This design was run with modified .lib files in place of the original ASAP7 PDK's. Gate delays, capacitances and power were changed (see the excerpt below), so these are not the results of the original ASAP7. The PDK's .lef, .gds and wire RC files are unchanged.

[config.mk]
export PLATFORM = asap7
export DESIGN_NAME = mem_arbiter
export DESIGN_NICKNAME = d
export VERILOG_FILES = /design/src/rtl/cpu_pkg.sv /design/src/rtl/mem_arb_grant.sv /design/src/rtl/mem_arbiter.sv
export SDC_FILE = /design/constraint.sdc
export NUM_CORES = 1
export LEC_CHECK = 0
export BUFFER_PORTS_ARGS = -buffer_cell BUFx2_ASAP7_75t_R
export CAP_MARGIN = 10
export CORE_MARGIN = 1
export CORE_UTILIZATION = 29
export CORNER = TC
export DETAILED_ROUTE_END_ITERATION = 10
export GPL_ROUTABILITY_DRIVEN = 0
export GPL_TIMING_DRIVEN = 0
export PLACE_DENSITY_LB_ADDON = 0.15
export SYNTH_ARGS = -nofsm -noshare
export SYNTH_HDL_FRONTEND = slang
export SYNTH_SLANG_ARGS = --single-unit
export TC_NLDM_LIB_FILES = /design/modified/asap7sc7p5t_AO_RVT_TT_nldm_211120.lib /design/modified/asap7sc7p5t_INVBUF_RVT_TT_nldm_220122.lib /design/modified/asap7sc7p5t_OA_RVT_TT_nldm_211120.lib /design/modified/asap7sc7p5t_SIMPLE_RVT_TT_nldm_211120.lib /design/modified/asap7sc7p5t_SEQ_RVT_TT_nldm_220123.lib
export TNS_END_PERCENT = 1
[constraint.sdc]
# times in ps, capacitances in fF
create_clock -name clk -period 300 [get_ports clk]
set_input_delay 15 -clock clk [delete_from_list [all_inputs] [get_ports clk]]
set_output_delay 15 -clock clk [all_outputs]
set_load 5 [all_outputs]
[src/rtl/cpu_pkg.sv]
// Shared core types: memory-arbiter FSM states, access owner encoding and
// the full-word byte-enable mask.
package cpu_pkg;

    typedef enum logic {
        ARB_IDLE,
        ARB_WAIT
    } arb_state_t;

    typedef enum logic {
        OWNER_IF,
        OWNER_DM
    } arb_owner_t;

    localparam logic [3:0] MEM_BE_ALL = 4'hF;

endpackage

[src/rtl/mem_arb_grant.sv]
// Combinational grant logic for mem_arbiter: data has priority unless fetch
// has already waited through STARVE_LIMIT consecutive data grants.
module mem_arb_grant #(
    parameter int unsigned STARVE_LIMIT = 4,
    parameter int unsigned SC_W         = 3
) (
    input  logic            free,
    input  logic            if_req_valid,
    input  logic            dm_req_valid,
    input  logic [SC_W-1:0] starve_cnt,
    output logic            grant_if,
    output logic            grant_dm
);

    always_comb begin
        grant_if = free && if_req_valid &&
                   (!dm_req_valid || (starve_cnt == SC_W'(STARVE_LIMIT)));
        grant_dm = free && dm_req_valid && !grant_if;
    end

endmodule

[src/rtl/mem_arbiter.sv]
// Fetch/load-store arbiter in front of a single-port fixed-latency memory.
// Define MEM_ARB_PERF_EN to add the saturating stall counters perf_*_stall_cnt.
module mem_arbiter
    import cpu_pkg::*;
#(
    parameter int unsigned ADDR_W       = 32,
    parameter int unsigned DATA_W       = 32,
    parameter int unsigned MEM_LATENCY  = 1,
    parameter int unsigned STARVE_LIMIT = 4
) (
    input  logic              clk,
    input  logic              rst_n,
    input  logic              if_req_valid,
    output logic              if_req_ready,
    input  logic [ADDR_W-1:0] if_req_addr,
    output logic              if_rsp_valid,
    output logic [DATA_W-1:0] if_rsp_data,
    input  logic              dm_req_valid,
    output logic              dm_req_ready,
    input  logic [ADDR_W-1:0] dm_req_addr,
    input  logic              dm_req_we,
    input  logic [DATA_W-1:0] dm_req_wdata,
    input  logic [3:0]        dm_req_be,
    output logic              dm_rsp_valid,
    output logic [DATA_W-1:0] dm_rsp_data,
    output logic              mem_en,
    output logic              mem_we,
    output logic [ADDR_W-1:0] mem_addr,
    output logic [DATA_W-1:0] mem_wdata,
    output logic [3:0]        mem_be,
    input  logic [DATA_W-1:0] mem_rdata,
`ifdef MEM_ARB_PERF_EN
    output logic [31:0]       perf_if_stall_cnt,
    output logic [31:0]       perf_dm_stall_cnt,
`endif
    output logic              busy
);

    localparam int unsigned CNT_W = (MEM_LATENCY > 1) ? $clog2(MEM_LATENCY) : 1;
    localparam int unsigned SC_W  = $clog2(STARVE_LIMIT + 1);

    arb_state_t       state_q, state_d;
    arb_owner_t       owner_q, owner_d;
    logic             owner_we_q, owner_we_d;
    logic [CNT_W-1:0] cnt_q, cnt_d;
    logic [SC_W-1:0]  starve_q, starve_d;
    logic             free, rsp_cycle, grant_if, grant_dm;

    // Gated by rst_n so no strobe or ready escapes while reset is held.
    assign free = rst_n && ((state_q == ARB_IDLE) ||
                            ((state_q == ARB_WAIT) && (cnt_q == '0)));

    mem_arb_grant #(
        .STARVE_LIMIT(STARVE_LIMIT),
        .SC_W        (SC_W)
    ) u_grant (
        .free        (free),
        .if_req_valid(if_req_valid),
        .dm_req_valid(dm_req_valid),
        .starve_cnt  (starve_q),
        .grant_if    (grant_if),
        .grant_dm    (grant_dm)
    );

    always_ff @(posedge clk or negedge rst_n) begin
        if (!rst_n) begin
            state_q    <= ARB_IDLE;
            owner_q    <= OWNER_IF;
            owner_we_q <= 1'b0;
            cnt_q      <= '0;
            starve_q   <= '0;
        end else begin
            state_q    <= state_d;
            owner_q    <= owner_d;
            owner_we_q <= owner_we_d;
            cnt_q      <= cnt_d;
            starve_q   <= starve_d;
        end
    end

    always_comb begin
        state_d    = state_q;
        owner_d    = owner_q;
        owner_we_d = owner_we_q;
        cnt_d      = cnt_q;
        starve_d   = starve_q;

        if (grant_if || grant_dm) begin
            state_d    = ARB_WAIT;
            cnt_d      = CNT_W'(MEM_LATENCY - 1);
            owner_d    = grant_dm ? OWNER_DM : OWNER_IF;
            owner_we_d = grant_dm && dm_req_we;
        end else if (state_q == ARB_WAIT) begin
            if (cnt_q != '0) begin
                cnt_d = cnt_q - CNT_W'(1);
            end else begin
                state_d = ARB_IDLE;
            end
        end

        if (!if_req_valid || grant_if) begin
            starve_d = '0;
        end else if (grant_dm && (starve_q != SC_W'(STARVE_LIMIT))) begin
            starve_d = starve_q + SC_W'(1);
        end
    end

    always_comb begin
        if_req_ready = grant_if;
        dm_req_ready = grant_dm;
        mem_en       = grant_if || grant_dm;
        mem_we       = grant_dm && dm_req_we;
        mem_addr     = grant_dm ? dm_req_addr : (grant_if ? if_req_addr : '0);
        mem_wdata    = grant_dm ? dm_req_wdata : '0;
        mem_be       = grant_dm ? dm_req_be : (grant_if ? MEM_BE_ALL : '0);

        rsp_cycle    = (state_q == ARB_WAIT) && (cnt_q == '0);
        if_rsp_valid = rsp_cycle && (owner_q == OWNER_IF);
        dm_rsp_valid = rsp_cycle && (owner_q == OWNER_DM);
        if_rsp_data  = if_rsp_valid ? mem_rdata : '0;
        dm_rsp_data  = (dm_rsp_valid && !owner_we_q) ? mem_rdata : '0;
        busy         = (state_q == ARB_WAIT);
    end

`ifdef MEM_ARB_PERF_EN
    always_ff @(posedge clk or negedge rst_n) begin
        if (!rst_n) begin
            perf_if_stall_cnt <= '0;
            perf_dm_stall_cnt <= '0;
        end else begin
            if (if_req_valid && !grant_if && (perf_if_stall_cnt != '1)) begin
                perf_if_stall_cnt <= perf_if_stall_cnt + 32'd1;
            end
            if (dm_req_valid && !grant_dm && (perf_dm_stall_cnt != '1)) begin
                perf_dm_stall_cnt <= perf_dm_stall_cnt + 32'd1;
            end
        end
    end
`endif

    // Requester contract: a pending request stays valid and unchanged until accepted.
    a_if_hold: assert property (@(posedge clk) disable iff (!rst_n)
        (if_req_valid && !if_req_ready) |=> (if_req_valid && $stable(if_req_addr)));

    a_dm_hold: assert property (@(posedge clk) disable iff (!rst_n)
        (dm_req_valid && !dm_req_ready) |=>
            (dm_req_valid && $stable({dm_req_addr, dm_req_we, dm_req_wdata, dm_req_be})));

endmodule

[asap7_excerpts/config.mk]
# From asap7/config.mk (excerpt)
# The design's config.mk overrides what is set with ?=.
export DONT_USE_CELLS          = *x1p*_ASAP7* *xp*_ASAP7*
export DONT_USE_CELLS          += SDF* ICG*
export MIN_ROUTING_LAYER       ?= M2
export MIN_CLK_ROUTING_LAYER   ?= M4
export MAX_ROUTING_LAYER       ?= M7
[asap7_excerpts/tech.lef]
# From asap7/lef/asap7_tech_1x_201209.lef (excerpt)
LAYER M1
  TYPE ROUTING ;
  DIRECTION VERTICAL ;
  PITCH 0.036 ;
  WIDTH 0.018 ;
END M1
LAYER M2
  TYPE ROUTING ;
  DIRECTION HORIZONTAL ;
  WIDTH 0.018 ;
  PITCH 0.045 0.036 ;
END M2
LAYER M3
  TYPE ROUTING ;
  DIRECTION VERTICAL ;
  PITCH 0.036 ;
  WIDTH 0.018 ;
END M3
LAYER M4
  TYPE ROUTING ;
  DIRECTION HORIZONTAL ;
  PITCH 0.048 ;
  WIDTH 0.024 ;
END M4
LAYER M5
  TYPE ROUTING ;
  DIRECTION VERTICAL ;
  PITCH 0.048 ;
  WIDTH 0.024 ;
END M5
LAYER M6
  TYPE ROUTING ;
  DIRECTION HORIZONTAL ;
  PITCH 0.064 ;
  WIDTH 0.032 ;
END M6
LAYER M7
  TYPE ROUTING ;
  DIRECTION VERTICAL ;
  PITCH 0.064 ;
  WIDTH 0.032 ;
  TYPE ROUTING ;
  DIRECTION VERTICAL ;
END M7
# From asap7/lef/asap7sc7p5t_28_R_1x_220121a.lef (excerpt)
SITE asap7sc7p5t
  CLASS CORE ;
  SIZE 0.054 BY 0.270 ;
END asap7sc7p5t
[asap7_excerpts/setRC.tcl]
# From asap7/setRC.tcl (excerpt)
# Resistance in kohm and capacitance in fF, per um of wire. Final timing uses extracted values instead.
set_layer_rc -layer M2 -resistance 4.62311E-02 -capacitance 1.84542E-01
set_layer_rc -layer M3 -resistance 3.63251E-02 -capacitance 1.53955E-01
set_layer_rc -layer M4 -resistance 2.03083E-02 -capacitance 1.89434E-01
set_layer_rc -layer M5 -resistance 1.93005E-02 -capacitance 1.71593E-01
set_layer_rc -layer M6 -resistance 1.18619E-02 -capacitance 1.76146E-01
set_layer_rc -layer M7 -resistance 1.25311E-02 -capacitance 1.47030E-01
set_wire_rc -signal -resistance 3.23151E-02 -capacitance 1.73323E-01
set_wire_rc -clock -resistance 5.13971E-02 -capacitance 1.44549E-01
[asap7_excerpts/modified/cells.lib]
/* Modified .lib (not the original ASAP7 values) */
/* An excerpt, not the whole library; the values are the modified ones that the flow read. Cells:
   for some kinds of gate, the type with the most instances after synthesis of run 1. Some cells of
   the worst setup path after layout of run 1 are included. Delay tables are given for some arcs of
   that path, cut to the rows and columns near its slews and loads. Of an arc's conditions, only
   those that set its delay on the path are kept. The other tables are samples, cut to their first
   index points. All files have the units and conditions of the first. Other cells, attributes and
   tables are omitted. */
/* /design/modified/asap7sc7p5t_AO_RVT_TT_nldm_211120.lib (modified) */
library (asap7sc7p5t_AO_RVT_TT_nldm_211120) {
  delay_model : table_lookup;
  capacitive_load_unit (1,ff);
  leakage_power_unit : "1pW";
  time_unit : "1ps";
  voltage_unit : "1V";
  nom_voltage : 0.7;
  lu_table_template (delay_template_7x7_x1) {
    variable_1 : input_net_transition;
    variable_2 : total_output_net_capacitance;
  }
  power_lut_template (power_template_7x7_x1) {
    variable_1 : input_transition_time;
    variable_2 : total_output_net_capacitance;
  }
  cell (AO32x1_ASAP7_75t_R) {
    area : 0.11664;
    leakage_power () {
      value : 113.001;
    }
    pin (Y) {
      direction : output;
      function : "(A1 * A2 * A3) + (B1 * B2)";
      timing () {
        related_pin : "B2";
        timing_sense : positive_unate;
        timing_type : combinational;
        when : "(A1 * A2 * !A3 * B1)";
        cell_rise (delay_template_7x7_x1) {
          index_1 ("5, 10, 20");
          index_2 ("0.72, 1.44");
          values ( \
            "30.1863, 35.4333", \
            "31.6791, 36.9365", \
            "34.6797, 39.9306" \
          );
        }
      }
      internal_power () {
        related_pin : "B2";
        when : "(!A1 * !A2 * !A3 * B1)";
        rise_power (power_template_7x7_x1) {
          index_1 ("5, 10");
          index_2 ("0.72, 1.44, 2.88");
          values ( \
            "0.0852684, 0.088361, 0.0915473", \
            "0.0831735, 0.0862304, 0.0894972" \
          );
        }
      }
    }
    pin (A1) {
      direction : input;
      capacitance : 0.462207;
      rise_capacitance : 0.45863;
      fall_capacitance : 0.462207;
    }
    pin (A2) {
      direction : input;
      capacitance : 0.383522;
      rise_capacitance : 0.383522;
      fall_capacitance : 0.380127;
    }
    pin (A3) {
      direction : input;
      capacitance : 0.428101;
      rise_capacitance : 0.428101;
      fall_capacitance : 0.424167;
    }
    pin (B1) {
      direction : input;
      capacitance : 0.407607;
      rise_capacitance : 0.407607;
      fall_capacitance : 0.407594;
    }
    pin (B2) {
      direction : input;
      capacitance : 0.369042;
      rise_capacitance : 0.369042;
      fall_capacitance : 0.363836;
    }
  }
}
/* /design/modified/asap7sc7p5t_INVBUF_RVT_TT_nldm_220122.lib (modified) */
library (asap7sc7p5t_INVBUF_RVT_TT_nldm_211120) {
  lu_table_template (delay_template_7x7_x1) {
    variable_1 : input_net_transition;
    variable_2 : total_output_net_capacitance;
  }
  power_lut_template (power_template_7x7_x1) {
    variable_1 : input_transition_time;
    variable_2 : total_output_net_capacitance;
  }
  cell (BUFx2_ASAP7_75t_R) {
    area : 0.0729;
    leakage_power () {
      value : 155.526;
    }
    pin (Y) {
      direction : output;
      function : "A";
      internal_power () {
        related_pin : "A";
        rise_power (power_template_7x7_x1) {
          index_1 ("5, 10, 20");
          index_2 ("1.44, 2.88, 5.76");
          values ( \
            "0.112965, 0.118368, 0.123246", \
            "0.110596, 0.11555, 0.121074", \
            "0.105665, 0.108827, 0.112374" \
          );
        }
      }
    }
    pin (A) {
      direction : input;
      capacitance : 0.496879;
      rise_capacitance : 0.496879;
      fall_capacitance : 0.496834;
    }
  }
  cell (BUFx3_ASAP7_75t_R) {
    area : 0.08748;
    pin (Y) {
      direction : output;
      function : "A";
      timing () {
        related_pin : "A";
        timing_sense : positive_unate;
        timing_type : combinational;
        cell_rise (delay_template_7x7_x1) {
          index_1 ("5, 10, 20");
          index_2 ("1.44, 2.88, 5.76");
          values ( \
            "15.3359, 17.743, 21.9643", \
            "17.108, 19.5031, 23.7218", \
            "20.3993, 22.7706, 26.961" \
          );
        }
      }
    }
    pin (A) {
      direction : input;
      capacitance : 0.585519;
      rise_capacitance : 0.585519;
      fall_capacitance : 0.585496;
    }
  }
  cell (INVx1_ASAP7_75t_R) {
    area : 0.04374;
    leakage_power () {
      value : 49.624;
    }
    pin (Y) {
      direction : output;
      function : "!A";
      timing () {
        related_pin : "A";
        timing_sense : negative_unate;
        timing_type : combinational;
        cell_rise (delay_template_7x7_x1) {
          index_1 ("5, 10");
          index_2 ("0.72, 1.44, 2.88");
          values ( \
            "12.0875, 17.2222, 27.2571", \
            "15.2239, 20.3278, 30.2976" \
          );
        }
      }
    }
    pin (A) {
      direction : input;
      capacitance : 0.446348;
      rise_capacitance : 0.446348;
      fall_capacitance : 0.446146;
    }
  }
}
/* /design/modified/asap7sc7p5t_OA_RVT_TT_nldm_211120.lib (modified) */
library (asap7sc7p5t_OA_RVT_TT_nldm_211120) {
  lu_table_template (delay_template_7x7_x1) {
    variable_1 : input_net_transition;
    variable_2 : total_output_net_capacitance;
  }
  cell (OA21x2_ASAP7_75t_R) {
    area : 0.10206;
    leakage_power () {
      value : 184.935;
    }
    pin (Y) {
      direction : output;
      function : "(A1 * B) + (A2 * B)";
    }
    pin (A1) {
      direction : input;
      capacitance : 0.393826;
      rise_capacitance : 0.388473;
      fall_capacitance : 0.393826;
    }
    pin (A2) {
      direction : input;
      capacitance : 0.415273;
      rise_capacitance : 0.414586;
      fall_capacitance : 0.415273;
    }
    pin (B) {
      direction : input;
      capacitance : 0.406584;
      rise_capacitance : 0.406584;
      fall_capacitance : 0.401229;
    }
  }
  cell (OA31x2_ASAP7_75t_R) {
    area : 0.2187;
    pin (Y) {
      direction : output;
      function : "(A1 * B1) + (A2 * B1) + (A3 * B1)";
      timing () {
        related_pin : "A1";
        timing_sense : positive_unate;
        timing_type : combinational;
        cell_rise (delay_template_7x7_x1) {
          index_1 ("10, 20");
          index_2 ("1.44, 2.88");
          values ( \
            "51.8749, 59.007", \
            "57.3359, 64.4761" \
          );
        }
      }
    }
    pin (A1) {
      direction : input;
      capacitance : 0.626047;
      rise_capacitance : 0.61455;
      fall_capacitance : 0.626047;
    }
    pin (A2) {
      direction : input;
      capacitance : 0.629285;
      rise_capacitance : 0.61894;
      fall_capacitance : 0.629285;
    }
    pin (A3) {
      direction : input;
      capacitance : 0.755184;
      rise_capacitance : 0.755184;
      fall_capacitance : 0.754141;
    }
    pin (B1) {
      direction : input;
      capacitance : 0.356278;
      rise_capacitance : 0.356278;
      fall_capacitance : 0.350775;
    }
  }
}
/* /design/modified/asap7sc7p5t_SIMPLE_RVT_TT_nldm_211120.lib (modified) */
library (asap7sc7p5t_SIMPLE_RVT_TT_nldm_211120) {
  lu_table_template (delay_template_7x7_x1) {
    variable_1 : input_net_transition;
    variable_2 : total_output_net_capacitance;
  }
  power_lut_template (power_template_7x7_x1) {
    variable_1 : input_transition_time;
    variable_2 : total_output_net_capacitance;
  }
  cell (AND3x1_ASAP7_75t_R) {
    area : 0.08748;
    leakage_power () {
      value : 88.6688;
    }
    pin (Y) {
      direction : output;
      function : "(A * B * C)";
      timing () {
        related_pin : "A";
        timing_sense : positive_unate;
        timing_type : combinational;
        cell_rise (delay_template_7x7_x1) {
          index_1 ("5, 10, 20");
          index_2 ("0.72, 1.44");
          values ( \
            "37.6735, 44.1792", \
            "39.9023, 46.4894", \
            "44.832, 51.2297" \
          );
        }
      }
      internal_power () {
        related_pin : "C";
        rise_power (power_template_7x7_x1) {
          index_1 ("5, 10, 20");
          index_2 ("0.72, 1.44");
          values ( \
            "0.0913423, 0.0953268", \
            "0.0883386, 0.0921405", \
            "0.0839104, 0.0873598" \
          );
        }
      }
    }
    pin (A) {
      direction : input;
      capacitance : 0.55437;
      rise_capacitance : 0.553756;
      fall_capacitance : 0.55437;
    }
    pin (B) {
      direction : input;
      capacitance : 0.519834;
      rise_capacitance : 0.519834;
      fall_capacitance : 0.508635;
    }
    pin (C) {
      direction : input;
      capacitance : 0.519153;
      rise_capacitance : 0.519153;
      fall_capacitance : 0.50692;
    }
  }
  cell (NAND2x1_ASAP7_75t_R) {
    area : 0.08748;
    leakage_power () {
      value : 119.519;
    }
    pin (Y) {
      direction : output;
      function : "(!A) + (!B)";
    }
    pin (A) {
      direction : input;
      capacitance : 1.02979;
      rise_capacitance : 1.02979;
      fall_capacitance : 0.99213;
    }
    pin (B) {
      direction : input;
      capacitance : 1.02994;
      rise_capacitance : 1.0284;
      fall_capacitance : 1.02994;
    }
  }
  cell (NAND2x2_ASAP7_75t_R) {
    area : 0.1458;
    pin (Y) {
      direction : output;
      function : "(!A) + (!B)";
      timing () {
        related_pin : "A";
        timing_sense : negative_unate;
        timing_type : combinational;
        cell_rise (delay_template_7x7_x1) {
          index_1 ("10, 20");
          index_2 ("1.44, 2.88");
          values ( \
            "17.2822, 21.5945", \
            "22.5304, 26.9136" \
          );
        }
      }
    }
    pin (A) {
      direction : input;
      capacitance : 1.99893;
      rise_capacitance : 1.99893;
      fall_capacitance : 1.92144;
    }
    pin (B) {
      direction : input;
      capacitance : 2.1211;
      rise_capacitance : 2.11967;
      fall_capacitance : 2.1211;
    }
  }
  cell (NOR2x1_ASAP7_75t_R) {
    area : 0.08748;
    leakage_power () {
      value : 73.8565;
    }
    pin (Y) {
      direction : output;
      function : "(!A * !B)";
      timing () {
        related_pin : "A";
        timing_sense : negative_unate;
        timing_type : combinational;
        cell_rise (delay_template_7x7_x1) {
          index_1 ("5, 10, 20");
          index_2 ("0.72, 1.44, 2.88");
          values ( \
            "18.3274, 23.8677, 34.7823", \
            "21.2966, 26.8807, 37.8519", \
            "26.0108, 32.2244, 43.2546" \
          );
        }
      }
    }
    pin (A) {
      direction : input;
      capacitance : 0.911238;
      rise_capacitance : 0.877006;
      fall_capacitance : 0.911238;
    }
    pin (B) {
      direction : input;
      capacitance : 0.925634;
      rise_capacitance : 0.925634;
      fall_capacitance : 0.923386;
    }
  }
  cell (TIEHIx1_ASAP7_75t_R) {
    area : 0.04374;
    leakage_power () {
      value : 1.0785;
    }
    pin (H) {
      direction : output;
      function : "1";
    }
  }
}
/* /design/modified/asap7sc7p5t_SEQ_RVT_TT_nldm_220123.lib (modified) */
library (asap7sc7p5t_SEQ_RVT_TT_nldm_220123) {
  lu_table_template (delay_template_7x7) {
    variable_1 : input_net_transition;
    variable_2 : total_output_net_capacitance;
  }
  cell (DFFASRHQNx1_ASAP7_75t_R) {
    area : 0.37908;
    leakage_power () {
      value : 320.296;
    }
    pin (QN) {
      direction : output;
      function : "IQN";
      timing () {
        related_pin : "CLK";
        timing_sense : non_unate;
        timing_type : rising_edge;
        cell_fall (delay_template_7x7) {
          index_1 ("5, 10, 20");
          index_2 ("0.72, 1.44");
          values ( \
            "70.627, 78.4796", \
            "72.9375, 80.8082", \
            "77.47, 85.3428" \
          );
        }
      }
    }
    pin (CLK) {
      direction : input;
      capacitance : 0.398093;
      rise_capacitance : 0.398093;
      fall_capacitance : 0.396543;
    }
    pin (D) {
      direction : input;
      capacitance : 0.483044;
      rise_capacitance : 0.483044;
      fall_capacitance : 0.480529;
    }
    pin (RESETN) {
      direction : input;
      capacitance : 0.636219;
      rise_capacitance : 0.636219;
      fall_capacitance : 0.634099;
    }
    pin (SETN) {
      direction : input;
      capacitance : 0.928327;
      rise_capacitance : 0.926426;
      fall_capacitance : 0.928327;
    }
    ff (IQN,IQNN) {
      clear : "!SETN";
      clocked_on : "CLK";
      next_state : "!D";
      preset : "!RESETN";
    }
  }
}
The following results are with the modified .lib, not the original.
### After elaboration in Yosys (flattened, before gate mapping)

Cells that the tools add are included.

* add/subtract/negate cells: 2
* equality and inequality tests: 2
* mux-type cells: 16
* bitwise operators: 3
* reductions and logical operators: 21

Operators by type and width (count)
* 32-bit 2-to-1 mux: 5
* 1-bit logical AND: 11
* 4-bit 2-to-1 mux: 2
* 1-bit 2-to-1 mux: 7
* 3-bit 2-to-1 mux: 2
* 1-bit logical NOT: 4
* 1-bit logical OR: 4
* 2-bit nonzero test: 2
* 3-bit by 1-bit adder with 3-bit output, second input constant: 1
* 3-bit equality test, second input constant: 1
* 3-bit inequality test, second input constant: 1
* 1-bit inverter: 3
* 1-bit subtractor, second input constant: 1

* flip-flop bits (word level): 7
* input port bits: 137
* output and inout port bits: 139
* word-level logic and storage cells: 49

### Logic depth before layout (Yosys ltp)

Gate-level depths: netlist of run 1.

* depth in word-level cells: 11
* depth in mapped cells: 6
* gate-level depth less buffers: 3

### Modules after synthesis

A second synthesis of run 1 with hierarchy kept.

* cell total of the unflattened synthesis: 195
* area total of the unflattened synthesis: 22.555 µm²

Modules (own cells, without submodules)
* mem_arbiter: instances 1, cells an instance 187, area an instance 21.885 µm², sequential area each 2.274 µm²
* mem_arb_grant: instances 1, cells an instance 8, area an instance 0.671 µm², sequential area each 0.000 µm²

### Worst setup path before layout of run 1

OpenSTA, ideal clock, no wires.

* path kind: flip-flop to output port
* start point: register starve_q[1]
* end point: output port mem_wdata[24]
* arrival time: 331.9 ps
* required time: 285.0 ps
* slack: -46.9 ps
* cell stages (with the launch flop): 6
* path buffers: 2
* cells stage by stage: DFFASRHQNx1 -> INVx1 -> OA31x2 -> BUFx3 -> BUFx12f -> AND2x2

* longest elaborated chain between the ends: 6

Ends and longest elaborated chain
* from (decl): RTL line mem_arbiter.sv:46 `logic [SC_W-1:0] starve_q, starve_d;`
* from (signal assigned): RTL line mem_arbiter.sv:77 `starve_q <= starve_d;`
* 3-bit equality test: RTL line mem_arb_grant.sv:17 `(!dm_req_valid || (starve_cnt == SC_W'(STARVE_LIMIT)));`
* 1-bit logical OR: RTL line mem_arb_grant.sv:17
* 1-bit logical AND: RTL line mem_arb_grant.sv:16 `grant_if = free && if_req_valid &&`
* 1-bit logical NOT: RTL line mem_arb_grant.sv:18 `grant_dm = free && dm_req_valid && !grant_if;`
* 1-bit logical AND: RTL line mem_arb_grant.sv:18
* named net dm_req_ready: RTL line mem_arbiter.sv:19 `output logic dm_req_ready,`
* 32-bit 2-to-1 mux: RTL line mem_arbiter.sv:114 `mem_wdata = grant_dm ? dm_req_wdata : '0;`
* to (decl): RTL line mem_arbiter.sv:29 `output logic [DATA_W-1:0] mem_wdata,`

The timed path passes the listed nets, and every way through them passes these cells.

### Worst setup path after layout of run 1

* start point: register starve_q[0]
* end point: output port mem_addr[25]

* longest elaborated chain between the ends: 6
* elaborated cells on any way between the ends: 7

Ends and longest elaborated chain
* 3-bit equality test *: RTL line mem_arb_grant.sv:17
* 1-bit logical OR *: RTL line mem_arb_grant.sv:17
* 1-bit logical AND *: RTL line mem_arb_grant.sv:16
* 1-bit logical NOT: RTL line mem_arb_grant.sv:18
* 1-bit logical AND: RTL line mem_arb_grant.sv:18
* 32-bit 2-to-1 mux *: RTL line mem_arbiter.sv:113 `mem_addr = grant_dm ? dm_req_addr : (grant_if ? if_req_addr : '0);`
* to (decl): RTL line mem_arbiter.sv:28 `output logic [ADDR_W-1:0] mem_addr,`

Every way passes the cells marked *; elsewhere a longest branch is shown, timed or not.

### The excerpt's cells in the synthesized netlist of run 1

Instances and area
* AND3x1: count 66, area of all instances 5.774 µm²
* BUFx2: count 63, area of all instances 4.593 µm²
* AO32x1: count 36, area of all instances 4.199 µm²
* INVx1: count 7, area of all instances 0.306 µm²
* DFFASRHQNx1: count 6, area of all instances 2.274 µm²
* NOR2x1: count 5, area of all instances 0.437 µm²
* OA21x2: count 4, area of all instances 0.408 µm²
* BUFx3: count 3, area of all instances 0.262 µm²
* OA31x2: count 2, area of all instances 0.437 µm²
* NAND2x1: count 2, area of all instances 0.175 µm²
* TIEHIx1: count 1, area of all instances 0.044 µm²
* other types (9): count 47, area of all instances 4.913 µm²
* total: count 242, area of all instances 23.824 µm²

### Slew, load and delay along the final worst setup path of run 1

With extracted wires. A load is pins plus wire; the timer also models wire resistance, so a delay can differ from the table's value at that load.

* path kind: flip-flop to output port
* clock arrival at the launching flip-flop: 34.6 ps

Arcs
* DFFASRHQNx1: pins CLK -> QN, edges rise -> fall, input wire delay 0.0 ps, input slew 10.7 ps, fanout 1, load capacitance 0.60 fF, cell delay 72.0 ps
* BUFx3: pins A -> Y, edges fall -> fall, input wire delay 0.0 ps, input slew 26.5 ps, fanout 2, load capacitance 3.37 fF, cell delay 26.7 ps
* NAND2x2: pins A -> Y, edges fall -> rise, input wire delay 0.6 ps, input slew 13.3 ps, fanout 1, load capacitance 0.88 fF, cell delay 17.3 ps
* OA31x2: pins A1 -> Y, edges rise -> rise, input wire delay 0.1 ps, input slew 17.3 ps, fanout 1, load capacitance 1.40 fF, cell delay 55.6 ps
* BUFx6f: pins A -> Y, edges rise -> rise, input wire delay 0.2 ps, input slew 24.3 ps, fanout 7, load capacitance 8.74 fF, cell delay 24.7 ps
* BUFx3: pins A -> Y, edges rise -> rise, input wire delay 1.8 ps, input slew 19.3 ps, fanout 5, load capacitance 2.60 fF, cell delay 22.0 ps
* AO32x1: pins B2 -> Y, edges rise -> rise, input wire delay 0.2 ps, input slew 12.2 ps, fanout 1, load capacitance 0.83 fF, cell delay 33.1 ps
* BUFx3: pins A -> Y, edges rise -> rise, input wire delay 0.1 ps, input slew 19.3 ps, fanout 1, load capacitance 0.75 fF, cell delay 19.0 ps
* BUFx3: pins A -> Y, edges rise -> rise, input wire delay 0.1 ps, input slew 7.0 ps, fanout 1, load capacitance 5.19 fF, cell delay 21.6 ps

* arrival time: 330.2 ps
* required time: 285.0 ps
* slack: -45.2 ps

The following results are with the modified .lib, not the original.
==> results of run 1 <==
-- cell families (layout without fill, tap and decap cells) --
kind of cell	Yosys count	count (layout)
AOI/OAI and AO/OA	48	48
and+or+nand+nor	111	111
DFF	6	6
buffers and inverters	76	363
other	1	6
-- metrics by stage --
step	hold WS (ps)	worst slack [ps]	utilization	total power (µW)	TNS [ps]
after CTS	0.456	-45.8	0.661	207	-3034
after global routing	0.279	-57.6	0.664	216	-4298
final	-0.123	-45.2	0.664	208	-2913
after floorplan	-13.6	-11.7	-	124	-584
after global placement	4.72	-56.8	0.596	177	-3700
after detailed placement	4.77	-55.2	0.596	178	-3542
-- worst max-delay path: cells and delay by family (launching register included) --
| family | cells | cell delay, ps |
|---|---|---|
| AO/OA/AOI/OAI | 2 | 89 |
| buffers and inverters | 5 | 114 |
| flip-flops | 1 | 72 |
| AND/OR/NAND/NOR | 1 | 17 |
-- power breakdown --
group	total (µW)	internal, µW	switching, µW
Clock	13.6	6.55	7.08
Combinational	182	75.8	106
Sequential	12.4	11.1	1.28
Total	208	93.4	114
-- sequential cells by signal, summed over array words and instances, names as in the netlist --
| register | count |
|---|---|
| busy | 1 |
| owner_q | 1 |
| owner_we_q | 1 |
| starve_q | 3 |
-- path summary, 6_finish.rpt --
check                            start      endpoint  cells after the start
max                        starve_q[0]  mem_addr[25]                      8
min                              rst_n   starve_q[2]                      3
max reg2reg                starve_q[0]    owner_we_q                      7
min reg2reg                    owner_q       owner_q                      3
max in group asynchronous        rst_n          busy                      3
min in group clk             dm_req_we    owner_we_q                      2
-- Yosys cell counts --
library cell              n  area share
AND2x2_ASAP7_75t_R       32        0.12
AND2x4_ASAP7_75t_R        5       0.031
AND3x1_ASAP7_75t_R       66        0.24
AND4x1_ASAP7_75t_R        1      0.0043
AO21x1_ASAP7_75t_R        3       0.011
AO31x2_ASAP7_75t_R        1      0.0098
AO32x1_ASAP7_75t_R       36        0.18
AOI21x1_ASAP7_75t_R       1      0.0049
BUFx12f_ASAP7_75t_R       1       0.011
BUFx2_ASAP7_75t_R        63        0.19
BUFx3_ASAP7_75t_R         3       0.011
BUFx6f_ASAP7_75t_R        2       0.012
DFFASRHQNx1_ASAP7_75t_R   6       0.095
INVx1_ASAP7_75t_R         7       0.013
NAND2x1_ASAP7_75t_R       2      0.0073
NOR2x1_ASAP7_75t_R        5       0.018
OA211x2_ASAP7_75t_R       1      0.0049
OA21x2_ASAP7_75t_R        4       0.017
OA31x2_ASAP7_75t_R        2       0.018
TIEHIx1_ASAP7_75t_R       1      0.0018
-- final cells by class --
type / count / area share
Inverter: 7 / 0.00684
Tap cell: 66 / 0.0361
Tie cell: 6 / 0.00492
Multi-Input combinational cell: 159 / 0.325
Sequential cell: 6 / 0.0427
Clock buffer: 3 / 0.00410
Timing Repair Buffer: 284 / 0.457
Buffer: 69 / 0.123
-- cells in the final DEF (no fill, tap or decap), drive strengths merged --
master / count
AO31: 1
BUF: 356
OA21: 4
DFFASRHQN: 6
AND3: 66
AND2: 37
TIEHI: 6
NOR2: 5
AOI21: 1
AO21: 3
AND4: 1
AO32: 36
OA211: 1
OA31: 2
NAND2: 2
INV: 7
-- per-layer routing --
metal  global-route usage  up-vias  part of all wire
M1                      -     1419                 -
M5                 0.0648        0              0.10
M2                  0.201     1692              0.30
M3                  0.200      360              0.42
M4                 0.0834      149              0.18
M6                      0        0                 0
M7                      0        -                 0
-- what timing repair did --
action | 4_1_cts | 5_1_grt
hold endpoints to repair | 6 | 0
setup buffers | 6 | 0
hold buffers | 2 | 0
setup endpoints to repair | 131 | 130
gates cloned | 2 | 0
pin swaps | 15 | 9
gates resized for setup | 175 | 7
==> results.md, run 1 <==
- The max-cap violation count is 0.
- The post-synthesis register bit count is 6.
- Fill cells in the final layout number 503.
- The via density per instance is 6.03.
- The average instance in the mapped netlist occupies 0.0984 µm².
- Summed over all layers, the routed wires come to 1.16 mm.
- The transition time of the tightest slew-check pin is 71.6 ps.
- The worst setup path is launched from a flop.
- The cell area after placement is 47.9 µm².
- The floorplan has 33 rows.
- The cell count after placement is 587.
- In this run the power density over the cells is 3890 mW/mm².
- The share of synthesized cell area in full adder, half adder and majority cells is 0.
- The share of the yosys chip area belonging to registers is 0.0955.
- The analysis attributes to cell leakage a power of 0.0681 µW.
- Detailed routing placed a total of 488 µm of wire on M3.
- The final reports fail on hold timing, setup timing.
- For this run, the slowest stage of the critical path takes 72 ps.
- The simple-gate share of the synthesized area is 0.420.
- The first-pass GRT wire length is 1.78 mm.
- The compound-cell area share of the yosys netlist is 0.242.
- The final hold slack is -0.123 ps.
- The worst register-to-register path has a setup slack of 11 ps.
- The clock latency of the later-clocked register in the worst-skew pair is 35 ps.
- The post-route non-filler standard cell count is 600.
- The die is 11.1 µm tall.
- The final-report setup violation count is 102.
- The share of the synthesized netlist area taken by xor and xnor gates is 0.
- The post-detailed-placement half-perimeter wirelength is 976 µm.
- The max-slew headroom at the worst pin is 0.776.
- The instance count of the mapped netlist is 242.
- Measured along the x axis, the die boundary spans 11.1 µm.
- The flow ran to the end, but the final reports show violations.
- The via count of the first global-routing pass is 3,739.
- Walking the worst path, the cells encountered are BUFx3 -> NAND2x2 -> OA31x2 -> BUFx6f -> BUFx3 -> AO32x1 -> BUFx3 -> BUFx3.
- In the global route stage, overall resource usage came out at 0.111.
- The final count of pins violating max slew is 0.
- After routing the design area is 53.3 µm².
- The area of the core is 80.4 µm².
- The M4 wire length is 203 µm.
- The wire length the detailed router placed on M2 is 350 µm.
- The count of vias placed by the detailed router is 3,620.
- The critical path is of the reg -> out type.
- On the final layout, the worst clock skew is 1.16 ps.
- The type of the worst min-delay path is in -> async.
- The number of clock buffers inserted by TritonCTS is 3.
- The count of different cell masters after synthesis is 20.
- In the final layout, the share of cells above drive strength 1 is 0.760.
- The largest family of logic cells by synthesized area is simple AND/OR/NAND/NOR gates.
- The sink count of the clock tree is 6.
- The iteration count of the initial detailed-routing pass is 4.
- The storage element area is 2.27 µm².
- Entering global routing, the biggest net connects 11 pins.
- After synthesis the cells add up to 23.8 µm².
- Global routing finished with a remaining overflow of 0.
- Data on the critical path arrives at its endpoint at 330 ps.
- STA puts the critical path data required time at 285 ps.
- The final clock period utilization by the worst path is 1.15.
- TritonCTS built the clock tree.
- For this run, the number of Yosys warnings is 1.
- The highest attainable clock frequency is 2900 MHz.
- The number of hold-slack violations in the final timing report is 6.
- The count of H-tree levels built during CTS is 1.
- The routed wirelength normalized by instance count is 1.93 µm.
- The initial cell density of the core is 0.297.
- The area growth from synthesis to layout is 124%.
- For this run, design rule violations remaining after detail routing come to 0.
- Port buffering added 274 buffers.
- Setup repair after global routing could not meet its margin everywhere.
- The number of diodes added for antenna fixing is 0.
- On the critical path, the stage with the largest delay is an instance of DFFASRHQNx1_ASAP7_75t_R.
- STA classifies the critical path endpoint as an output pin.
- Summing all multi-input logic gate instances after layout gives 17.3 µm².
- In this run, the number of DRC markers left after iteration 0 of detailed routing was 77.
- Counting along the longest clock path gives a buffer depth of 2.
- The post-detailed-route count of antenna-violating nets is 0.
- Clock-pin slew was measured on the worst setup and hold paths at 11 ps.
- The worst path in the final design needs a cycle of 345 ps, including I/O delays and setup.
- CTS placed an instance of BUFx2_ASAP7_75t_R at the clock tree root.
- The final critical-path setup slack is -45.2 ps.
- The die covers 122 µm².
- The final layout contains 673 nets.
- Among the stages of the critical path, the cell type that occurs most often is BUFx3_ASAP7_75t_R.
- Along the worst path, the maximum fanout reaches 7.
- The I/O pin count is 276.
- Across the VDD grid, the largest voltage drop is 1030 µV.
Note: power is estimated with default switching activity, not from simulation.
==> inputs of run 2 (changes only) <==
Settings changed: MAX_ROUTING_LAYER set to M5, REMOVE_ABC_BUFFERS set to 1.
The following results are with the modified .lib, not the original.
==> results.md, run 2 (synthesis results as in run 1) <==
- The run finished, with violations left.
- The checks that failed: hold timing, setup timing.
- The required time reported for the critical path endpoint is 285 ps (about the same).
- From synthesis to final layout, the design area changed by 93.9%.
- The die extent in y came to 11.1 µm (unchanged).
- The final count of pins violating max slew is 0 (unchanged).
- The post-detailed-placement half-perimeter wirelength is 953 µm (-2.3%).
- The number of design rule violations left after detail routing is 0 (unchanged).
- The highest attainable clock frequency is 2840 MHz (-2.0%).
- The max-cap violation count was 0 (unchanged).
- The final critical-path setup slack was -52.3 ps (-7.10 ps).
- The via count of the first global-routing pass was 3,423 (-8.5%).
- The type of the worst setup path is reg -> out.
- The I/O pin count is 276 (unchanged).
- The total number of nets in the final design was 616 (-8.5%).
- The register-to-register path setup slack is 5 ps (-6 ps).
- The transition time of the tightest slew-check pin is 174 ps (+102 ps).
- The clock-pin slew of the registers on the worst-case setup and hold paths was 12 ps (about the same).
- The worst register-to-register path begins at starve_q[0].
- The largest register by flop count is starve_q.
- The worst clock skew came to 2.01 ps (+0.848 ps).
- The number of buffer cells added on primary ports came to 275 (+0.36%).
- The post-detailed-route count of antenna-violating nets is 0 (unchanged).
- Leaving out fill and tap cells, the most frequent cells in the layout are 167 x BUFx2_ASAP7_75t_R, 113 x BUFx3_ASAP7_75t_R, 66 x AND3x1_ASAP7_75t_R, 36 x AO32x1_ASAP7_75t_R, 28 x AND2x2_ASAP7_75t_R.
- The width of the chip came to 11.1 µm (unchanged).
- The setup slack at placement is -226 ps (-171 ps).
- The clock latency of the later-clocked register in the worst-skew pair was 35 ps (about the same).
- The power density of the placed cells is 4070 mW/mm² (+4.6%).
- The time the worst path needs with I/O delays and setup was 352 ps (+7.10 ps).
- The routed wirelength normalized by instance count is 2.19 µm (+13%).
- The area enclosed by the die boundary was 122 µm² (unchanged).
- The standby leakage power is 0.0556 µW (-18%).
- The initial cell density of the core is 0.297 (unchanged).
- The via density per instance was 6.25 (+3.6%).
- The final-report setup violation count is 124 (+22%).
- The count of H-tree levels built during CTS was 1 (unchanged).
- The number of hold-slack violations in the final timing report is 3 (-3).
- The most critical setup path has its startpoint at starve_q[0].
- TritonCTS built the clock tree.
- The count of vias placed by the detailed router is 3,393 (-6.3%).
- The maximum count of clock buffers along a single path is 2 (unchanged).
- The leading cell type in the layout, fill and taps excluded is BUFx2_ASAP7_75t_R.
- The M4 wire length was 206 µm (+1.5%).
- The element type at the critical path end is an output pin.
- The overflow left after global routing is 0 (unchanged).
- The terminus of the critical flop-to-flop path is starve_q[2].
- The post-route non-filler standard cell count was 543 (-9.5%).
- The total wirelength of the detailed-routed design is 1.19 mm (+2.6%).
- The iteration-0 DRC count of the detailed router is 72 (-6.5%).
- The number of clock buffers inserted by TritonCTS is 3 (unchanged).
- The number of cells on the worst reg-to-reg path is 4 (-3).
- The number of diodes added for antenna fixing came to 0 (unchanged).
- The ratio of cells with drive above 1 in the final layout is 0.730 (-0.0307).
- The clock tree root buffer cell is BUFx2_ASAP7_75t_R.
- The sum of negative setup slack came to -3807 ps (-894 ps).
- The iteration count of the initial detailed-routing pass was 3 (-1).
- The final hold slack came to -0.996 ps (-0.872 ps).
- The area of the core is 80.4 µm² (unchanged).
- The nature of the critical path startpoint is a flop.
- The first-pass GRT wire length came to 1.73 mm (-2.6%).
- The M3 layer wire length in the routed design is 481 µm (-1.4%).
- The tightest min-delay check is of the in -> async type.
- The cell count after placement is 525 (-11%).
- The largest net degree at the start of global routing is 39 (+28).
- The number of flip-flops in the largest register came to 3 (unchanged).
- The data arrival time at the worst-slack endpoint was 337 ps (+7 ps).
- The maximum ir drop on the vdd rail was 1230 µV (+19%).
- The wire length the detailed router placed on M2 is 376 µm (+7.4%).
- The overall fraction of global-route tracks in use is 0.143 (+0.0322).
- The max-slew headroom at the worst pin came to 0.458 (-0.319).
- Setup repair after global routing could not meet its margin everywhere.
- The sink count of the clock tree was 6 (unchanged).
- The largest fanout of any net on the critical path is 28 (+21).
- The number of standard-cell rows in the floorplan is 33 (unchanged).
- The final clock period utilization by the worst path is 1.17 (+0.0237).
[run 2: where the power goes]
part	switching (µW)	internal, µW	leakage (µW)
sequential	3.33	11.1	0.00106
combinational	97.7	62.0	0.0543
clock	7.34	6.56	0.000233
total	108	79.7	0.0556
[run 2: worst max-delay path by stage]
| stage | endpoint | slack, ps | cells past startpoint |
|---|---|---|---|
| after floorplan | dm_rsp_data[0] | -327 | 2 |
| after global placement | dm_rsp_data[7] | -405 | 3 |
| after detailed placement | dm_rsp_data[7] | -226 | 5 |
| after CTS | mem_wdata[21] | -49 | 6 |
| after global routing | mem_wdata[31] | -59 | 6 |
| final | mem_wdata[21] | -52 | 6 |
[run 2: stage by stage]
stage          cell area (µm²)   util  hold slack (ps)  power, µW
6_report                  46.2  0.575           -0.996        188
5_1_grt                   46.2  0.575             1.79        196
4_1_cts                   45.8  0.570            0.609        187
3_5_place_dp              41.6  0.518             12.3        161
3_3_place_gp              40.6  0.505             11.8        160
2_1_floorplan             18.6      -            -13.6        106
[run 2: timing repair]
action / in CTS / in global routing
pin swaps: 48 / 20
hold buffers: 1 / 0
cloned: 2 / 0
hold endpoints to repair: 6 / 0
setup buffers: 12 / 0
resized for setup: 124 / 14
endpoints found under the setup margin: 140 / 132
[run 2: cell type report]
type                            instances  area [µm²]
Timing Repair Buffer                  294        24.6
Fill cell                             476        34.1
Inverter                                7       0.408
Multi-Input combinational cell        161        16.5
Tie cell                                6       0.262
Sequential cell                         6        2.27
Clock buffer                            3       0.219
Tap cell                               66        1.92
[run 2: per-layer routing]
metal,share of wire,global-route usage,vias up
M1,-,-,1311
M3,0.40,0.191,345
M5,0.10,0.0689,0
M7,0,-,-
M6,0,-,0
M2,0.32,0.206,1606
M4,0.17,0.0815,131
[run 2: critical path, stage by stage, from the launching register on]
cell and delay, ps:
DFFASRHQNx1_ASAP7_75t_R 88, NAND2x1_ASAP7_75t_R 33, OA31x2_ASAP7_75t_R 66, BUFx6f_ASAP7_75t_R 23, BUFx12f_ASAP7_75t_R 21, AND2x2_ASAP7_75t_R 41, BUFx3_ASAP7_75t_R 25
==> inputs of run 3 (changes only) <==
Settings changed: CTS_CLUSTER_DIAMETER set to 30, REMOVE_ABC_BUFFERS 1 to unset.
The following results are with the modified .lib, not the original.
==> results.md, run 3 (synthesis results as in run 1) <==
- Counting flops per register, the top entry is starve_q.
- The ratio of cells with drive above 1 in the final layout came to 0.761 (+0.0312).
- The CTS tree is done.
- The routed wirelength normalized by instance count came to 1.92 µm (-12%).
- The number of diodes added for antenna fixing is 0 (unchanged).
- The total number of nets in the final design is 674 (+9.4%).
- The setup path with the least slack is of type reg -> out.
- The clock-pin slew of the registers on the worst-case setup and hold paths is 11 ps (about the same).
- The I/O pin count is 276 (unchanged).
- The library cell used most frequently in the layout, excluding fill and tap cells, is BUFx2_ASAP7_75t_R.
- Traced cell by cell, the critical path runs through BUFx3 -> NAND2x2 -> OA31x2 -> BUFx6f -> BUFx3 -> AO32x1 -> BUFx3 -> BUFx3.
- Setup repair after global routing could not meet its margin everywhere.
- STA classifies the critical path endpoint as an output pin.
- The time the worst path needs with I/O delays and setup is 346 ps (-6.44 ps).
- The area of the core is 80.4 µm² (unchanged).
- The die extent in y is 11.1 µm (unchanged).
- The max-cap violation count is 0 (unchanged).
- The slowest cell on the critical path is DFFASRHQNx1_ASAP7_75t_R.
- Tracing the worst setup path back leads to its startpoint at starve_q[0].
- The worst register-to-register path begins at starve_q[0].
- The final-report setup violation count is 101 (-19%).
- The post-detailed-placement half-perimeter wirelength is 976 µm (+2.4%).
- The max-slew headroom at the worst pin is 0.772 (+0.315).
- The overflow left after global routing is 0 (unchanged).
- The number of buffer and inverter instances along the worst setup path is 5 (+2).
- The total wirelength of the detailed-routed design is 1.16 mm (-2.9%).
- The clock tree root buffer cell is BUFx2_ASAP7_75t_R.
- The largest fanout of any net on the critical path is 7 (-75%).
- The number of buffer cells added on primary ports is 274 (-0.36%).
- The via density per instance is 5.98 (-4.3%).
- The area enclosed by the die boundary is 122 µm² (unchanged).
- The via count of the first global-routing pass is 3,786 (+11%).
- The total power came to 207 µW (+10%).
- The worst clock skew is 1.16 ps (-0.850 ps).
- The standby leakage power is 0.0680 µW (+22%).
- The run finished, with violations left.
- The width of the chip was 11.1 µm (unchanged).
- The sum of negative setup slack came to -2913 ps (+894 ps).
- The clock latency of the later-clocked register in the worst-skew pair is 35 ps (about the same).
- The number of flip-flops in the largest register is 3 (unchanged).
- The highest attainable clock frequency is 2890 MHz (+1.9%).
- The number of design rule violations left after detail routing came to 0 (unchanged).
- The signed area change from the synthesized netlist to the final layout is 124%.
- The initial cell density of the core is 0.297 (unchanged).
- The most frequent cell on the critical path is BUFx3_ASAP7_75t_R.
- The largest net degree at the start of global routing was 11 (-72%).
- The data arrival time at the worst-slack endpoint is 331 ps (-6 ps).
- The final clock period utilization by the worst path came to 1.15 (-0.0215).
- The transition time of the tightest slew-check pin was 72.9 ps (-101 ps).
- The required time reported for the critical path endpoint is 285 ps (about the same).
- The count of vias placed by the detailed router was 3,593 (+5.9%).
- The type of the worst min-delay path is in -> reg.
- The iteration-0 DRC count of the detailed router is 81 (+13%).
- The count of H-tree levels built during CTS is 1 (unchanged).
- The iteration count of the initial detailed-routing pass is 2 (-1).
- The longest individual stage delay on the worst path is 72 ps (-16 ps).
- The sink count of the clock tree is 6 (unchanged).
- The first-pass GRT wire length is 1.76 mm (+1.9%).
- The final critical-path setup slack was -45.9 ps (+6.44 ps).
- The number of clock buffers inserted by TritonCTS is 3 (unchanged).
- The overall fraction of global-route tracks in use is 0.143 (+0.000644).
- The worst setup path is launched from a flop.
- The cell family contributing the most delay on the critical path is buffers and inverters.
- The power density of the placed cells is 3890 mW/mm² (-4.5%).
- In the layout the commonest cells are 226 x BUFx2_ASAP7_75t_R, 75 x BUFx3_ASAP7_75t_R, 66 x AND3x1_ASAP7_75t_R, 41 x BUFx6f_ASAP7_75t_R, 36 x AO32x1_ASAP7_75t_R.
- The final count of pins violating max slew is 0 (unchanged).
- The number of hold-slack violations in the final timing report is 0 (-3).
- The checks that failed: setup timing.
- The setup slack at placement is -55.3 ps (+171 ps).
- The number of standard-cell rows in the floorplan is 33 (unchanged).
- The maximum ir drop on the vdd rail is 1030 µV (-16%).
- The maximum count of clock buffers along a single path is 2 (unchanged).
- The post-detailed-route count of antenna-violating nets is 0 (unchanged).
- The startpoint identified for the worst hold timing path is dm_req_we.
[run 3: worst paths after layout]
path	to	slack (ps)	cells after the start
max	mem_addr[17]	-46	8
min	owner_we_q	5	2
max reg2reg	starve_q[2]	11	5
min reg2reg	owner_q	126	3
max in group asynchronous	busy	264	4
min in group asynchronous	starve_q[2]	14	4
[run 3: layout make-up]
type | count | area, µm²
inverters | 7 | 0.365
multi-input cells | 159 | 17.3
flip-flops and latches | 6 | 2.27
clock buffers | 3 | 0.219
plain buffers | 69 | 6.58
fillers | 502 | 27.0
repair buffers | 285 | 24.4
well taps | 66 | 1.92
tie cells | 6 | 0.262
[run 3: power breakdown]
part           switching, µW  internal (µW)
sequential              1.29           11.1
combinational            105           75.7
clock                   7.09           6.55
total                    114           93.4
[run 3: worst register-to-register path: stages (launching register included)]
cell and delay [ps]:
DFFASRHQNx1_ASAP7_75t_R 72, BUFx3_ASAP7_75t_R 27, BUFx3_ASAP7_75t_R 26, INVx1_ASAP7_75t_R 25, AND4x1_ASAP7_75t_R 59, OA31x2_ASAP7_75t_R 57
[run 3: per-stage QoR]
step	hold slack (ps)	cells	utilization	cell area [µm²]
after floorplan	-13.6	247	-	26.0
after global placement	4.72	587	0.596	47.9
after detailed placement	4.80	587	0.596	47.9
after CTS	0.457	600	0.660	53.0
after global routing	4.36	601	0.664	53.3
final	5.13	601	0.664	53.3
[run 3: layer usage]
| layer | vias to the layer above | wire [µm] | GRT usage |
|---|---|---|---|
| M2 | 1670 | 373 | 0.211 |
| M1 | 1421 | - | - |
| M7 | - | 0 | - |
| M3 | 353 | 462 | 0.189 |
| M5 | 0 | 142 | 0.0809 |
| M4 | 149 | 176 | 0.0693 |
| M6 | 0 | 0 | - |
[run 3: timing repair]
item	in CTS	in global routing
setup buffers	6	0
gates resized for setup	173	7
setup endpoints to repair	131	130
pin swaps	15	9
hold buffers	2	1
hold endpoints to repair	6	3
cloned	2	0
